## config.mk

```make
export PLATFORM = ihp-sg13g2
export DESIGN_NAME = serial_comparator_ctrl
export DESIGN_NICKNAME = d
export VERILOG_FILES = /design/src/rtl/comparator_pkg.sv /design/src/rtl/comparator_slice.sv /design/src/rtl/serial_comparator_ctrl.sv
export SDC_FILE = /design/constraint.sdc
export NUM_CORES = 1
export LEC_CHECK = 0
export BUFFER_PORTS_ARGS = -buffer_cell sg13g2_buf_4
export CORE_AREA = 20 20 83 86
export CTS_CLUSTER_DIAMETER = 50
export DETAILED_ROUTE_END_ITERATION = 12
export DIE_AREA = 0 0 103 106
export PLACE_DENSITY = 0.79
export SETUP_SLACK_MARGIN = 0.1
export SYNTH_ARGS = -nofsm -noshare
export SYNTH_HDL_FRONTEND = slang
export SYNTH_SLANG_ARGS = --single-unit
```

## constraint.sdc

```tcl
create_clock -name clk -period 1.15 [get_ports clk]
set_input_delay 0.115 -clock clk [delete_from_list [all_inputs] [get_ports clk]]
set_output_delay 0.115 -clock clk [all_outputs]
set_load 0.03 [all_outputs]
```

## src/rtl/comparator_pkg.sv

```systemverilog
// Shared encodings for the serial magnitude comparator: FSM states and {g,l} result codes.
package comparator_pkg;

  typedef enum logic [1:0] {
    ST_IDLE = 2'd0,
    ST_RUN  = 2'd1,
    ST_DONE = 2'd2
  } state_t;

  // Result codes packed as {g,l}
  localparam logic [1:0] CMP_EQ = 2'b00;
  localparam logic [1:0] CMP_GT = 2'b10;
  localparam logic [1:0] CMP_LT = 2'b01;

endpackage

```

## src/rtl/comparator_slice.sv

```systemverilog
// Two-bit unsigned magnitude compare slice built from gate primitives.
// g = (a > b), l = (a < b); both low when the pairs are equal.
module comparator_slice (
  input  logic [1:0] a,
  input  logic [1:0] b,
  output logic       g,
  output logic       l
);

  logic na1, na0, nb1, nb0;
  logic eq1;
  logic g_hi, g_lo, l_hi, l_lo;

  not u_na1 (na1, a[1]);
  not u_na0 (na0, a[0]);
  not u_nb1 (nb1, b[1]);
  not u_nb0 (nb0, b[0]);

  // The low bit only matters when the high bits agree
  xnor u_eq1 (eq1, a[1], b[1]);

  and u_ghi (g_hi, a[1], nb1);
  and u_glo (g_lo, eq1, a[0], nb0);
  or  u_g   (g, g_hi, g_lo);

  and u_lhi (l_hi, na1, b[1]);
  and u_llo (l_lo, eq1, na0, b[0]);
  or  u_l   (l, l_hi, l_lo);

endmodule

```

## src/rtl/serial_comparator_ctrl.sv

```systemverilog
// Serial WIDTH-bit unsigned magnitude comparator: one shared 2-bit slice walks the
// operands MSB pair first, one pair per cycle, and reports {g,l} with a done pulse.
// Optional build macro: SERIAL_CMP_EARLY_EXIT_EN -- leave RUN on the first deciding
// slice instead of always running all WIDTH/2 slices. Results are identical either way.
//
// Handshake: a request is accepted on a rising clk edge where start & ready are both
// high; ready is high only in IDLE, so start is ignored (not queued) while busy.
// done is high for exactly one cycle; g/l are registered and hold until the next result.
module serial_comparator_ctrl
  import comparator_pkg::*;
#(
  parameter int WIDTH = 8
) (
  input  logic             clk,
  input  logic             rst,
  input  logic             start,
  input  logic [WIDTH-1:0] a,
  input  logic [WIDTH-1:0] b,
  output logic             ready,
  output logic             done,
  output logic             g,
  output logic             l
);

  localparam int NS    = WIDTH / 2;
  localparam int CNT_W = (NS > 1) ? $clog2(NS) : 1;

  state_t             state, state_nxt;
  logic [WIDTH-1:0]   sa, sb;
  logic [CNT_W-1:0]   cnt;
  logic [1:0]         sticky;
  logic               slice_g, slice_l;
  logic               decided;
  logic               last;
  logic [1:0]         res_now;
  logic               load, step, finish;

  comparator_slice u_slice (
    .a (sa[WIDTH-1:WIDTH-2]),
    .b (sb[WIDTH-1:WIDTH-2]),
    .g (slice_g),
    .l (slice_l)
  );

  assign decided = slice_g | slice_l;

  // The first deciding slice wins; later slices can never override it
  assign res_now = (sticky != CMP_EQ) ? sticky : {slice_g, slice_l};

`ifdef SERIAL_CMP_EARLY_EXIT_EN
  assign last = (cnt == '0) || decided;
`else
  assign last = (cnt == '0);
`endif

  // State register
  always_ff @(posedge clk or posedge rst) begin
    if (rst) state <= ST_IDLE;
    else     state <= state_nxt;
  end

  // Next-state decode and control strobes
  always_comb begin
    state_nxt = state;
    ready     = 1'b0;
    done      = 1'b0;
    load      = 1'b0;
    step      = 1'b0;
    finish    = 1'b0;
    case (state)
      ST_IDLE: begin
        ready = 1'b1;
        if (start) begin
          load      = 1'b1;
          state_nxt = ST_RUN;
        end
      end
      ST_RUN: begin
        if (last) begin
          finish    = 1'b1;
          state_nxt = ST_DONE;
        end else begin
          step = 1'b1;
        end
      end
      ST_DONE: begin
        done      = 1'b1;
        state_nxt = ST_IDLE;
      end
      default: state_nxt = ST_IDLE;
    endcase
  end

  // Operand shift registers, slice counter, sticky result and result flags
  always_ff @(posedge clk or posedge rst) begin
    if (rst) begin
      sa     <= '0;
      sb     <= '0;
      cnt    <= '0;
      sticky <= CMP_EQ;
      g      <= 1'b0;
      l      <= 1'b0;
    end else begin
      if (load) begin
        sa     <= a;
        sb     <= b;
        cnt    <= CNT_W'(NS - 1);
        sticky <= CMP_EQ;
      end
      if (step) begin
        sa  <= sa << 2;
        sb  <= sb << 2;
        cnt <= cnt - CNT_W'(1);
        if (sticky == CMP_EQ) sticky <= {slice_g, slice_l};
      end
      if (finish) begin
        g <= res_now[1];
        l <= res_now[0];
      end
    end
  end

endmodule

```

## Word-level counts from Yosys, hierarchy flattened

Index checks and enable logic that the tools add are counted.

| word-level totals | value |
|---|---|
| register bits after elaboration | 24 |
| bits in latches | 0 |
| bits in writable memories | 0 |
| bits in read-only memories | 0 |
| output and inout port bits | 4 |
| logic and storage cells | 50 |
| memories kept | 0 |

| operators by class | value |
|---|---|
| add/subtract/negate cells | 1 |
| multipliers | 0 |
| divide/modulo/power cells | 0 |
| $lt $le $gt $ge | 0 |
| equal/unequal tests | 4 |
| shifts and indexed selects | 0 |
| mux-type cells | 21 |
| bitwise gates (word level) | 9 |
| reduce and logical (&&, ||, !) cells | 8 |

Operator list:

| cell | count |
|---|---|
| 2-to-1 mux 8 bit | 4 |
| 2-to-1 mux 2 bit | 8 |
| 2-to-1 mux 1 bit | 8 |
| logical NOT 2 bit | 3 |
| AND reduction 3 bit | 2 |
| inequality test 2 bit (second input constant) | 2 |
| inverter 1 bit | 4 |
| one-hot mux 2 bit (2 select lines) | 1 |
| nonzero test 2 bit | 2 |
| bitwise AND 1 bit | 2 |
| == test 2 x 1 -> 1 bit (second input constant) | 1 |
| == test 2 bit (second input constant) | 1 |
| OR 1 bit | 2 |
| AND reduction 2 bit | 1 |
| subtractor 2 x 1 -> 2 bit (second input constant) | 1 |
| bitwise XNOR 1 bit | 1 |

## Logic depth before layout (Yosys ltp)

Gate-level depths: netlist (run 1).

| logic depth | value |
|---|---|
| depth after elaboration | 5 |
| gate-level depth with buffers | 5 |
| depth with buffers taken out | 4 |

## Modules after synthesis

From an unflattened synthesis (run 1), not the netlist that was laid out.

| second synthesis, totals | value |
|---|---|
| cell total of the unflattened synthesis | 130 |
| area, all modules | 2207.6 µm² |

By module, submodules not included:

| module | times used | cells each | area each (µm²) | seq. area each (µm²) |
|---|---|---|---|---|
| serial_comparator_ctrl | 1 | 122 | 2135.0 | 1175.7 |
| comparator_slice | 1 | 8 | 72.6 | 0.0 |

## Worst setup path after synthesis (run 1)

Ideal clock, no wire load.

| timing | value |
|---|---|
| path type | register -> register |
| from | reg state[0] |
| to | reg sticky[1] |
| library setup time | 0.128 ns |
| arrival | 0.704 ns |
| required time | 1.022 ns |
| slack | 0.318 ns |
| cell stages (with the launch flop) | 6 |
| buffers on the path | 1 |
| cells stage by stage | dfrbpq_1 nor2b_2 and2_1 buf_8 nand3_1 o21ai_1 |

| between the ends | value |
|---|---|
| cells in the longest elaborated chain, start to end | 5 |

RTL lines:

| element | line | source |
|---|---|---|
| start, declared | serial_comparator_ctrl.sv:28 | `state_t state, state_nxt;` |
| start signal, assigned | serial_comparator_ctrl.sv:59 | `else state <= state_nxt;` |
| logical NOT 2 bit | serial_comparator_ctrl.sv:70 | `case (state)` |
| 2-to-1 mux 1 bit | serial_comparator_ctrl.sv:70 |  |
| 2-to-1 mux 2 bit | serial_comparator_ctrl.sv:104 | `if (load) begin` |
| 2-to-1 mux 2 bit | serial_comparator_ctrl.sv:114 | `if (sticky == CMP_EQ) sticky <= {slice_g, slice_l};` |
| 2-to-1 mux 2 bit * | serial_comparator_ctrl.sv:110 | `if (step) begin` |
| end signal, assigned | serial_comparator_ctrl.sv:114 |  |
| end, declared | serial_comparator_ctrl.sv:31 | `logic [1:0] sticky;` |

Every way passes the cells marked *; elsewhere a longest branch is shown, timed or not.
A chain may end at the register's enable or synchronous reset.

## Final worst setup path (run 1)

| timing | value |
|---|---|
| from | reg state[0] |
| to | reg sa[7] |

| between the ends | value |
|---|---|
| cells in the longest elaborated chain, start to end | 3 |

RTL lines:

| element | line | source |
|---|---|---|
| == test 2 x 1 -> 1 bit or logical NOT 2 bit (tied branches) | serial_comparator_ctrl.sv:70 |  |
| 2-to-1 mux 1 bit | serial_comparator_ctrl.sv:70 |  |
| 2-to-1 mux 8 bit or nonzero test 2 bit (tied branches) | -- |  |
| end signal, assigned | serial_comparator_ctrl.sv:111 | `sa <= sa << 2;` |
| end, declared | serial_comparator_ctrl.sv:29 | `logic [WIDTH-1:0] sa, sb;` |

Several ways; a longest one is shown, not always the timed one.

==> metrics.txt, run 1 <==
# TYPE chip_impl_metric gauge
chip_impl_info{name="outcome",value="completed"} 1
chip_impl_metric{name="finalHoldWorstSlack",unit="ps"} 87.4
chip_impl_info{name="synthFlopType",value="dfrbpq_1"} 1
chip_impl_metric{name="synth.avg_cell_area",unit="um2"} 17.1
chip_impl_metric{name="yosysUniqueCellTypes",unit=""} 19
chip_impl_info{name="worst-setup-path-type",value="register to register"} 1
chip_impl_metric{name="drt-metal2-wl",unit="um"} 2000
chip_impl_metric{name="yosysWarningCount",unit=""} 1
chip_impl_metric{name="cts_post_setup_buffers_inserted",unit=""} 0
chip_impl_metric{name="ratio_of_routed_vias_to_standard_cells",unit=""} 5.97
chip_impl_info{name="timing.critical_path.from_type",value="register"} 1
chip_impl_metric{name="path_max_fanout",unit=""} 6
chip_impl_metric{name="synthCells",unit=""} 120
chip_impl_metric{name="critical_path_required",unit="ps"} 1190
chip_impl_metric{name="grt_first_pass_wirelength",unit="um"} 5800
chip_impl_metric{name="synth_area",unit="um2"} 2050
chip_impl_metric{name="grt_max_degree",unit=""} 9
chip_impl_metric{name="areaGrowthSynthToFinish",unit="%"} 16.6
chip_impl_info{name="rsz0062_at_grt",value="false"} 1
chip_impl_info{name="hold_path.class",value="input port to register"} 1
chip_impl_metric{name="port-buffer-count",unit=""} 22
chip_impl_metric{name="max-cap-violations",unit=""} 0
chip_impl_metric{name="worstPathArrival",unit="ps"} 1000
chip_impl_metric{name="grt_remaining_overflow",unit=""} 0
chip_impl_metric{name="numPlacedInstances",unit=""} 145
chip_impl_metric{name="fin_total_pwr",unit="mW"} 3.11
chip_impl_metric{name="final_core_utilization",unit="%"} 63.4
chip_impl_metric{name="post_cts_resize_count",unit=""} 0
chip_impl_metric{name="total_switching_power",unit="mW"} 0.864
chip_impl_metric{name="rows",unit=""} 16
chip_impl_info{name="synth_area_leaders",value="dfrbpq_1 57%, a221oi_1 8.5%, inv_1 6.9%"} 1
chip_impl_metric{name="ant_nets",unit=""} 0
chip_impl_metric{name="final_nets",unit=""} 171
chip_impl_metric{name="dp_worst_setup_slack",unit="ps"} 213
chip_impl_metric{name="layout-drive-gt1-share",unit="%"} 21.3
chip_impl_metric{name="synth_fp_nets",unit=""} 139
chip_impl_metric{name="path_clk_slew",unit="ps"} 60
chip_impl_metric{name="via_count",unit=""} 896
chip_impl_metric{name="drc",unit=""} 0
chip_impl_metric{name="route.detailed.wl_per_inst",unit="um"} 23.3
chip_impl_metric{name="drt_first_pass_iters",unit=""} 4
chip_impl_metric{name="timing.final.ws_setup",unit="ps"} 190
chip_impl_metric{name="core-area",unit="um2"} 3770
chip_impl_metric{name="final_hold_viol_count",unit=""} 0
chip_impl_metric{name="final_cells",unit=""} 150
chip_impl_metric{name="worstMarginPinSlew",unit="ps"} 223
chip_impl_metric{name="gp_congestion",unit=""} 0.519
chip_impl_metric{name="timing.fmax",unit="MHz"} 1040
chip_impl_metric{name="grt_usage",unit="%"} 4.95
chip_impl_metric{name="internal_power",unit="mW"} 2.24
chip_impl_metric{name="timing_max_transition_violations_final",unit=""} 0
chip_impl_metric{name="floorplan.die_area",unit="um2"} 10900
chip_impl_metric{name="floorplan.die.width",unit="um"} 103
chip_impl_metric{name="number_of_failing_setup_endpoints_in_the_final_timing_report",unit=""} 0
chip_impl_metric{name="power_frac_comb",unit="%"} 32.5
chip_impl_metric{name="post_cts_hold_buffer_count",unit=""} 0
chip_impl_metric{name="effective_utilization_at_floorplan",unit="%"} 54.4
chip_impl_metric{name="ctsLongestPathBuffers",unit=""} 2
chip_impl_metric{name="first_iter_violations",unit=""} 45
chip_impl_metric{name="fanout_violations",unit=""} 0
chip_impl_metric{name="max-vdd-ir-drop",unit="V"} 0.0152
chip_impl_metric{name="finalCriticalPeriod",unit="ps"} 960
chip_impl_metric{name="static-leakage-power",unit="nW"} 98.0
chip_impl_info{name="tritoncts",value="done"} 1
chip_impl_metric{name="route.final.wire_length",unit="um"} 3490
chip_impl_metric{name="power.switching_fraction",unit="%"} 27.8
chip_impl_info{name="yosys.area.top_type",value="dfrbpq_1"} 1
chip_impl_metric{name="power.density",unit="nW/um2"} 1300
chip_impl_metric{name="tapCellCount",unit=""} 0
chip_impl_metric{name="die-height",unit="um"} 106
chip_impl_info{name="end_kind",value="register"} 1
chip_impl_metric{name="fin_area",unit="um2"} 2390
chip_impl_metric{name="slew_headroom",unit="%"} 91.1
chip_impl_metric{name="timing.final.crit_share",unit="%"} 83.5
chip_impl_metric{name="total_negative_slack",unit="ps"} 0
chip_impl_metric{name="antennaDiodeCount",unit=""} 0
chip_impl_metric{name="dpl-instance-area",unit="um2"} 2350
chip_impl_info{name="clockRootBuffer",value="buf_2"} 1
chip_impl_metric{name="wl_metal4",unit="um"} 91
chip_impl_metric{name="routed_wire_length_on_metal3",unit="um"} 1400
chip_impl_metric{name="place_hpwl",unit="um"} 2870
chip_impl_metric{name="cts_buffers",unit=""} 5
chip_impl_metric{name="postSynthRegisterBits",unit=""} 24
chip_impl_metric{name="clkSinkCount",unit=""} 24
chip_impl_metric{name="io_pins",unit=""} 23
chip_impl_metric{name="p_seq_share",unit="%"} 59.6
chip_impl_metric{name="power.share.clock",unit="%"} 7.8
chip_impl_metric{name="source_to_sink_clock_delay_at_the_later_pin_of_the_worst_skew_pair",unit="ps"} 190
chip_impl_metric{name="cts.htree.levels",unit=""} 2
chip_impl_metric{name="initial_antenna_violation_count",unit=""} 0
chip_impl_metric{name="via_count_of_the_first_global_routing_pass",unit=""} 904
chip_impl_metric{name="ys_seq_area_share",unit="%"} 57.3
chip_impl_metric{name="yosys.area.top_type_share",unit="%"} 57.3
chip_impl_metric{name="finClkSkew",unit="ps"} 5.43
-- flip-flops by register name, summed over array words and instances, names as in the netlist --
name,flops
sa,8
state,2
l,1
g,1
sb,8
sticky,2
cnt,2
-- area by class of cell --
class / instances / area (um2)
Sequential cell: 24 / 1180
Inverter: 26 / 142
Clock buffer: 5 / 45.4
Multi-Input combinational cell: 65 / 650
Fill cell: 206 / 1380
Timing Repair Buffer: 30 / 381
-- power by group through the flow --
| stage | logic (mW) | clock network (mW) | registers (mW) |
|---|---|---|---|
| 3_3_place_gp | 0.965 | 0 | 1.86 |
| 4_1_cts | 1.00 | 0.251 | 1.85 |
| 6_report | 1.01 | 0.244 | 1.85 |
| 2_1_floorplan | 0.825 | 0 | 1.86 |
| 3_5_place_dp | 1.00 | 0 | 1.87 |
| 5_1_grt | 1.12 | 0.279 | 1.88 |
-- layer usage --
layer / vias to the layer above / global-route usage, % / part of all wire (%)
Metal2: 403 / 14.0 / 57
Metal3: 22 / 6.88 / 40
Metal5: - / 0 / 0
Metal4: 0 / 0 / 2.6
Metal1: 471 / - / -
-- cells in the mapped netlist (all sizes together), types with 3 or more instances --
master,count
a21oi,4
o21ai,7
nor2,14
a22oi,4
dfrbpq,24
inv,26
nor2b,6
nand2b,3
nand2,9
a221oi,12
buf,5
-- final timing paths --
kind,startpoint,to,slack [ps],cells after the start
worst max-delay path,state[0]$_DFFE_PP0P_,sa[7]$_DFFE_PP0P_,190,4
worst min-delay path,b[1],sb[1]$_DFFE_PP0P_,90,3
worst max register to register,state[0]$_DFFE_PP0P_,sa[7]$_DFFE_PP0P_,190,4
worst min register to register,sb[1]$_DFFE_PP0P_,sb[1]$_DFFE_PP0P_,310,2
max in group asynchronous,rst,state[1]$_DFFE_PP0P_,650,3
min in group asynchronous,rst,sb[3]$_DFFE_PP0P_,200,2
-- layout by cell type (no fill, tap or decap), types with 4 or more instances in the layout --
master,Yosys,final
nand2_1,8,8
o21ai_1,7,7
buf_4,2,22
a21oi_1,4,4
nor2b_1,4,4
a22oi_1,4,4
dfrbpq_1,24,24
a221oi_1,12,12
nor2_1,14,14
buf_1,0,6
buf_2,1,7
inv_1,26,26
-- kinds of logic (layout without fill, tap and decap cells) --
group	after synthesis	in the layout	share of synthesized area, %
simple gates	36	36	14.4
buf+inv	31	61	11.1
compound gates	27	27	15.5
flops	24	24	57.3
mux	2	2	1.77
-- critical path, stage by stage, from the launching register on --
cell and delay (ps):
dfrbpq_1 230, nor2b_2 150, a22oi_1 120, buf_1 150, a221oi_1 170
(Power assumes the default switching activity.)
==> inputs of run 2 (changes only) <==
- ABC_AREA: unset -> 1
- CORE_AREA: 20 20 83 86 -> unset
- CORE_MARGIN: unset -> 20
- CORE_UTILIZATION: unset -> 50
- DIE_AREA: 0 0 103 106 -> unset
- PLACE_DENSITY: 0.79 -> 0.77
- clock period: 1.15 -> 0.84 ns (I/O delays scaled with it)
==> run 2 against run 1 <==
Synthesized cell count rose by 29%. Sequential share of layout area fell by 11 points. The run now ends with setup timing unresolved. Clock skew fell by 0.79 ps. Clock power rose by 63%. Total power rose by 71%. Critical endpoint is now sb[7]$_DFFE_PP0P_. Area after synthesis rose by 13%.
==> metrics.txt, run 2 <==
# TYPE chip_impl_metric gauge
chip_impl_metric{name="antennaDiodeCount",unit=""} 0
chip_impl_metric{name="final_cells",unit=""} 206
chip_impl_info{name="end_kind",value="register"} 1
chip_impl_metric{name="route.detailed.wl_per_inst",unit="um"} 19.7
chip_impl_metric{name="fill_cells",unit=""} 207
chip_impl_metric{name="numPlacedInstances",unit=""} 184
chip_impl_info{name="worst_r2r_startpoint",value="state[1]$_DFFE_PP0P_"} 1
chip_impl_metric{name="effective_utilization_at_floorplan",unit="%"} 53.4
chip_impl_metric{name="layout-drive-gt1-share",unit="%"} 41.3
chip_impl_metric{name="path_clk_slew",unit="ps"} 70
chip_impl_metric{name="die-height",unit="um"} 108
chip_impl_metric{name="place_hpwl",unit="um"} 2930
chip_impl_metric{name="cts_buffers",unit=""} 5
chip_impl_metric{name="static-leakage-power",unit="nW"} 106
chip_impl_metric{name="route.final.wire_length",unit="um"} 4050
chip_impl_info{name="outcome",value="finished with violations"} 1
chip_impl_metric{name="drt_first_pass_iters",unit=""} 4
chip_impl_metric{name="floorplan.die.width",unit="um"} 108
chip_impl_metric{name="grt_max_degree",unit=""} 9
chip_impl_metric{name="io_pins",unit=""} 23
chip_impl_info{name="timing.critical_path.from_type",value="register"} 1
chip_impl_metric{name="post_cts_hold_buffer_count",unit=""} 0
chip_impl_metric{name="yosysUniqueCellTypes",unit=""} 16
chip_impl_metric{name="via_count",unit=""} 1065
chip_impl_info{name="worst_hold_startpoint",value="b[1]"} 1
chip_impl_metric{name="max-vdd-ir-drop",unit="V"} 0.0137
chip_impl_info{name="rsz0062_at_grt",value="true"} 1
chip_impl_metric{name="ratio_of_routed_vias_to_standard_cells",unit=""} 5.17
chip_impl_metric{name="core-area",unit="um2"} 4350
chip_impl_metric{name="worst_path_largest_cell_delay",unit="ps"} 220
chip_impl_metric{name="grt_remaining_overflow",unit=""} 0
chip_impl_metric{name="first_iter_violations",unit=""} 32
chip_impl_metric{name="max-cap-violations",unit=""} 0
chip_impl_metric{name="dpl-instance-area",unit="um2"} 2720
chip_impl_metric{name="path_max_fanout",unit=""} 8
chip_impl_info{name="timing.critical_path.from",value="state[1]$_DFFE_PP0P_"} 1
chip_impl_metric{name="source_to_sink_clock_delay_at_the_later_pin_of_the_worst_skew_pair",unit="ps"} 200
chip_impl_metric{name="fin_area",unit="um2"} 3070
chip_impl_metric{name="timing.final.ws_setup",unit="ps"} -26.6
chip_impl_metric{name="cts.htree.levels",unit=""} 2
chip_impl_info{name="failed_checks",value="setup timing"} 1
chip_impl_info{name="synthFlopType",value="dfrbpq_1"} 1
chip_impl_metric{name="fin_total_pwr",unit="mW"} 5.31
chip_impl_metric{name="finalHoldWorstSlack",unit="ps"} 31.6
chip_impl_metric{name="areaGrowthSynthToFinish",unit="%"} 32.4
chip_impl_info{name="critical_path.cell_chain",value="nor2_2, nand2_2, inv_4, buf_16, nand2b_2, nor2b_2"} 1
chip_impl_metric{name="worstPathArrival",unit="ps"} 960
chip_impl_info{name="r2r-end",value="sb[7]$_DFFE_PP0P_"} 1
chip_impl_info{name="worst-setup-path-type",value="register to register"} 1
chip_impl_info{name="registers_with_the_most_flip_flops",value="sa x8, sb x8"} 1
chip_impl_metric{name="final_hold_viol_count",unit=""} 0
chip_impl_metric{name="timing_max_transition_violations_final",unit=""} 0
chip_impl_info{name="synth_area_leaders",value="dfrbpq_1 51%, nand2_1 10%, inv_1 5.4%"} 1
chip_impl_metric{name="worstMarginPinSlew",unit="ps"} 254
chip_impl_metric{name="postSynthRegisterBits",unit=""} 24
chip_impl_info{name="clockRootBuffer",value="buf_2"} 1
chip_impl_metric{name="drc",unit=""} 0
chip_impl_info{name="yosys.area.top_type",value="dfrbpq_1"} 1
chip_impl_metric{name="grt_usage",unit="%"} 4.82
chip_impl_metric{name="port-buffer-count",unit=""} 22
chip_impl_metric{name="finalCriticalPeriod",unit="ps"} 867
chip_impl_metric{name="number_of_failing_setup_endpoints_in_the_final_timing_report",unit=""} 9
chip_impl_metric{name="ys_seq_area_share",unit="%"} 50.7
chip_impl_metric{name="rr_worst_depth",unit=""} 6
chip_impl_info{name="hold_path.class",value="input port to register"} 1
chip_impl_metric{name="grt_first_pass_wirelength",unit="um"} 6240
chip_impl_info{name="layout.cells.most_common",value="nand2_1"} 1
chip_impl_metric{name="yosys.area.top_type_share",unit="%"} 50.7
chip_impl_metric{name="critPathBufInv",unit=""} 2
chip_impl_info{name="worst_path_dominant_cell_family",value="simple AND/OR/NAND/NOR gates"} 1
chip_impl_metric{name="power.density",unit="nW/um2"} 1730
chip_impl_info{name="yosysMostFrequentCell",value="nand2_1"} 1
chip_impl_metric{name="synthCells",unit=""} 155
chip_impl_metric{name="final_nets",unit=""} 224
chip_impl_metric{name="yosysWarningCount",unit=""} 1
chip_impl_metric{name="ctsLongestPathBuffers",unit=""} 2
chip_impl_metric{name="finClkSkew",unit="ps"} 4.63
chip_impl_metric{name="tapCellCount",unit=""} 0
chip_impl_info{name="timing.critical_path.slowest_stage_cell",value="dfrbpq_2"} 1
chip_impl_metric{name="ant_nets",unit=""} 0
chip_impl_metric{name="timing.final.crit_share",unit="%"} 103
chip_impl_info{name="most-common-layout-cells",value="23 x nand2_1, 21 x inv_1, 21 x dfrbpq_1, 21 x buf_4, 19 x nand2_2"} 1
chip_impl_metric{name="dp_worst_setup_slack",unit="ps"} -19.1
chip_impl_metric{name="rrSetupSlack",unit="ps"} -30
chip_impl_metric{name="critical_path_required",unit="ps"} 940
chip_impl_metric{name="timing.fmax",unit="MHz"} 1150
chip_impl_metric{name="clkSinkCount",unit=""} 24
chip_impl_metric{name="critical_path_depth",unit=""} 6
chip_impl_info{name="tritoncts",value="done"} 1
chip_impl_metric{name="floorplan.die_area",unit="um2"} 11700
chip_impl_metric{name="via_count_of_the_first_global_routing_pass",unit=""} 1039
chip_impl_metric{name="gp_congestion",unit=""} 0.511
chip_impl_metric{name="initial_antenna_violation_count",unit=""} 0
chip_impl_metric{name="rows",unit=""} 17
chip_impl_metric{name="slew_headroom",unit="%"} 89.9
chip_impl_metric{name="synth_area",unit="um2"} 2320
chip_impl_metric{name="fanout_violations",unit=""} 0
chip_impl_metric{name="synth.avg_cell_area",unit="um2"} 15.0
chip_impl_metric{name="synth_fp_nets",unit=""} 174
chip_impl_info{name="yosys-top-cells-count",value="32 x nand2_1, 24 x dfrbpq_1, 23 x inv_1"} 1
chip_impl_info{name="setup.worst_path.end",value="sb[7]$_DFFE_PP0P_"} 1
## run 2: cell types whose count changed after synthesis, moves of 2 or more
cell      before  now
inv_1         26   23
nand3_1        1   13
nor2_1        14   11
nand2b_2       0    6
nand2_1        8   32
mux2_1         2    0
nand2_2        1   10
nor2b_2        2    6
nand2b_1       3    5
nor2_2         0    2
and2_1         2    0
a22oi_1        4    0
a221oi_1      12    0
nor2b_1        4    6
## run 2: how the worst min path moves through the flow
stage,end,slack [ps],cells past startpoint
2_1_floorplan,sa[0]$_DFFE_PP0P_,180,2
3_3_place_gp,sb[0]$_DFFE_PP0P_,250,3
3_5_place_dp,sa[1]$_DFFE_PP0P_,250,3
4_1_cts,sb[1]$_DFFE_PP0P_,20,3
5_1_grt,sb[1]$_DFFE_PP0P_,8,3
6_report,sb[1]$_DFFE_PP0P_,30,3
## run 2: area by class of cell
type | instances | area (um2) | area share [%]
clock buffer | 8 | 67.1 | 2.18
inverter | 24 | 140 | 4.55
timing repair buffer | 47 | 702 | 22.8
multi-input combinational | 103 | 983 | 32.0
sequential | 24 | 1180 | 38.4
## run 2: timing repair
item                       4_1_cts  5_1_grt
hold endpoints to repair         0        0
setup buffers                    9        5
pin swaps                        9        6
gates resized for setup         16       15
setup endpoints to repair       22       25
## run 2: stage by stage
step | setup TNS (ps) | utilization [%]
after floorplan | -372 | -
after global routing | -1250 | 70.7
after detailed placement | -19.1 | 62.5
after global placement | 0 | 62.5
final | -120 | 70.7
after CTS | 0 | 67.9
## run 2: per-layer routing
layer	wire length, um	vias up	global-route usage (%)
Metal1	-	588	-
Metal2	2310	457	12.4
Metal3	1660	20	7.50
Metal4	74	0	0
Metal5	0	-	0
## run 2: kinds of logic (layout without fill, tap and decap cells)
kind of cell,count (synthesis),in the layout,share of synthesized area [%]
AND/OR/NAND/NOR,91,91,35.5
AO/OA/AOI/OAI,12,12,4.69
flip-flops,24,24,50.7
buffers and inverters,28,79,9.15
## run 2: tightest hold or removal path, stage by stage
cell     delay (ps)
buf_4            60
nand2_2          30
o21ai_1          40
## run 2: where the power goes
part / switching [mW] / total, mW / internal (mW)
Combinational: 1.25 / 2.40 / 1.16
Clock: 0.238 / 0.397 / 0.159
Sequential: 0.171 / 2.51 / 2.34
==> inputs of run 3 (changes only) <==
- BUFFER_PORTS_ARGS: -buffer_cell sg13g2_buf_4 -> unset
- CORE_UTILIZATION: 50 -> 55
- DONT_BUFFER_PORTS: unset -> 1
- SKIP_CTS_REPAIR_TIMING: unset -> 1
==> run 3 against run 2 <==
The flow now finishes without violations. Cell area shrank 12%. Global-route usage is essentially flat. Clock-buffer cell count is the same. Utilization shrank 1.1 points. Wire length shrank 10%. Largest power group unchanged.
==> metrics.txt, run 3 (synthesized netlist as in run 2, its figures left out) <==
# TYPE chip_impl_metric gauge
chip_impl_metric{name="max-vdd-ir-drop",unit="V"} 0.0158
chip_impl_metric{name="layout-drive-gt1-share",unit="%"} 28.9
chip_impl_metric{name="path_clk_slew",unit="ps"} 70
chip_impl_metric{name="first_iter_violations",unit=""} 61
chip_impl_metric{name="static-leakage-power",unit="nW"} 93.5
chip_impl_metric{name="port-buffer-count",unit=""} 0
chip_impl_metric{name="drt_first_pass_iters",unit=""} 4
chip_impl_metric{name="core-area",unit="um2"} 3890
chip_impl_info{name="rsz0062_at_grt",value="true"} 1
chip_impl_metric{name="fin_total_pwr",unit="mW"} 4.98
chip_impl_metric{name="rr_worst_depth",unit=""} 6
chip_impl_metric{name="slew_headroom",unit="%"} 88.4
chip_impl_metric{name="final_cells",unit=""} 187
chip_impl_metric{name="cts.htree.levels",unit=""} 2
chip_impl_metric{name="rows",unit=""} 16
chip_impl_metric{name="via_count",unit=""} 948
chip_impl_metric{name="grt_first_pass_wirelength",unit="um"} 5650
chip_impl_metric{name="antennaDiodeCount",unit=""} 0
chip_impl_metric{name="timing.fmax",unit="MHz"} 1200
chip_impl_metric{name="floorplan.die_area",unit="um2"} 11000
chip_impl_info{name="registers_with_the_most_flip_flops",value="sa x8, sb x8"} 1
chip_impl_metric{name="final_nets",unit=""} 205
chip_impl_metric{name="gp_congestion",unit=""} 0.510
chip_impl_info{name="worst_hold_startpoint",value="a[6]"} 1
chip_impl_info{name="timing.critical_path.from_type",value="register"} 1
chip_impl_metric{name="timing.final.crit_share",unit="%"} 98.8
chip_impl_metric{name="grt_usage",unit="%"} 4.87
chip_impl_info{name="hold_path.class",value="input port to register"} 1
chip_impl_metric{name="numPlacedInstances",unit=""} 164
chip_impl_metric{name="areaGrowthSynthToFinish",unit="%"} 16.7
chip_impl_metric{name="ctsLongestPathBuffers",unit=""} 2
chip_impl_metric{name="initial_antenna_violation_count",unit=""} 0
chip_impl_info{name="end_kind",value="register"} 1
chip_impl_info{name="most-common-layout-cells",value="28 x nand2_1, 22 x inv_1, 21 x dfrbpq_1"} 1
chip_impl_metric{name="max-cap-violations",unit=""} 0
chip_impl_metric{name="effective_utilization_at_floorplan",unit="%"} 59.7
chip_impl_metric{name="clkSinkCount",unit=""} 24
chip_impl_metric{name="fanout_violations",unit=""} 0
chip_impl_info{name="worst_r2r_startpoint",value="state[0]$_DFFE_PP0P_"} 1
chip_impl_metric{name="finalCriticalPeriod",unit="ps"} 830
chip_impl_metric{name="path_max_fanout",unit=""} 7
chip_impl_info{name="timing.hold.worst_endpoint",value="sa[6]$_DFFE_PP0P_"} 1
chip_impl_metric{name="timing_max_transition_violations_final",unit=""} 0
chip_impl_metric{name="worstPathArrival",unit="ps"} 920
chip_impl_metric{name="rrSetupSlack",unit="ps"} 10
chip_impl_metric{name="final_hold_viol_count",unit=""} 0
chip_impl_metric{name="grt_max_degree",unit=""} 9
chip_impl_metric{name="critical_path_required",unit="ps"} 930
chip_impl_metric{name="grt_remaining_overflow",unit=""} 0
chip_impl_info{name="tritoncts",value="done"} 1
chip_impl_metric{name="number_of_failing_setup_endpoints_in_the_final_timing_report",unit=""} 0
chip_impl_metric{name="route.detailed.wl_per_inst",unit="um"} 19.4
chip_impl_metric{name="io_pins",unit=""} 23
chip_impl_metric{name="place_hpwl",unit="um"} 2710
chip_impl_metric{name="power.density",unit="nW/um2"} 1840
chip_impl_metric{name="timing.hold.worst_path_depth",unit=""} 2
chip_impl_metric{name="worstMarginPinSlew",unit="ps"} 292
chip_impl_info{name="clockRootBuffer",value="buf_2"} 1
chip_impl_metric{name="cts_buffers",unit=""} 5
chip_impl_metric{name="source_to_sink_clock_delay_at_the_later_pin_of_the_worst_skew_pair",unit="ps"} 210
chip_impl_metric{name="ratio_of_routed_vias_to_standard_cells",unit=""} 5.07
chip_impl_info{name="worst-setup-path-type",value="register to register"} 1
chip_impl_info{name="layout.cells.most_common",value="nand2_1"} 1
chip_impl_metric{name="die-height",unit="um"} 105
chip_impl_metric{name="drc",unit=""} 0
chip_impl_metric{name="ant_nets",unit=""} 0
chip_impl_info{name="outcome",value="completed"} 1
chip_impl_metric{name="tapCellCount",unit=""} 0
chip_impl_metric{name="via_count_of_the_first_global_routing_pass",unit=""} 928
chip_impl_metric{name="route.final.wire_length",unit="um"} 3640
chip_impl_metric{name="finClkSkew",unit="ps"} 7.56
chip_impl_info{name="r2r-end",value="sa[0]$_DFFE_PP0P_"} 1
chip_impl_metric{name="floorplan.die.width",unit="um"} 105
==> run 3: metrics by stage <==
stage	setup WS (ps)	cell area (um2)	hold WS (ps)	utilization [%]	setup TNS [ps]
after CTS	-30.5	2450	-41.9	63.1	-31.4
after global placement	23.9	2390	187	61.4	0
after global routing	-51.1	2710	13.5	69.6	-335
final	9.79	2710	38.8	69.6	0
after detailed placement	-6.61	2390	190	61.4	-6.61
after floorplan	-44.1	2370	183	-	-372
==> run 3: where the power goes <==
part           internal [mW]  total, mW  switching, mW
combinational          0.940       2.05           1.11
clock                  0.159      0.394          0.235
sequential              2.34       2.54          0.194
total                   3.44       4.98           1.54
==> run 3: metal layers <==
metal   up-vias  track usage [%]  routed length, um
Metal5        -                0                  0
Metal4        0                0                 33
Metal3        7             7.70               1550
Metal2      393             12.4               2050
Metal1      548                -                  -
==> run 3: worst max path at each step <==
stage          cells after the start  slack [ps]                 end                  from
4_1_cts                            6         -30  cnt[0]$_DFFE_PP0P_  state[0]$_DFFE_PP0P_
5_1_grt                            6         -50   sa[0]$_DFFE_PP0P_  state[0]$_DFFE_PP0P_
6_report                           6          10   sa[0]$_DFFE_PP0P_  state[0]$_DFFE_PP0P_
3_3_place_gp                       6          20  cnt[0]$_DFFE_PP0P_  state[1]$_DFFE_PP0P_
3_5_place_dp                       6          -7  cnt[0]$_DFFE_PP0P_  state[0]$_DFFE_PP0P_
2_1_floorplan                      6         -40   sa[2]$_DFFE_PP0P_  state[0]$_DFFE_PP0P_
==> run 3: worst max-delay path, cell delays in order (launching register included) <==
cell and delay [ps]:
dfrbpq_2 220, nor2_2 50, nand2_2 50, buf_4 110
nand2_2 120, buf_1 100, o21ai_1 70
==> run 3: cell type report <==
cell class                 instances  area, um2
fill                             183       1180
inverter                          24        145
clock buffer                       8       67.1
timing repair buffer              28        359
sequential                        24       1180
multi-input combinational        103        954
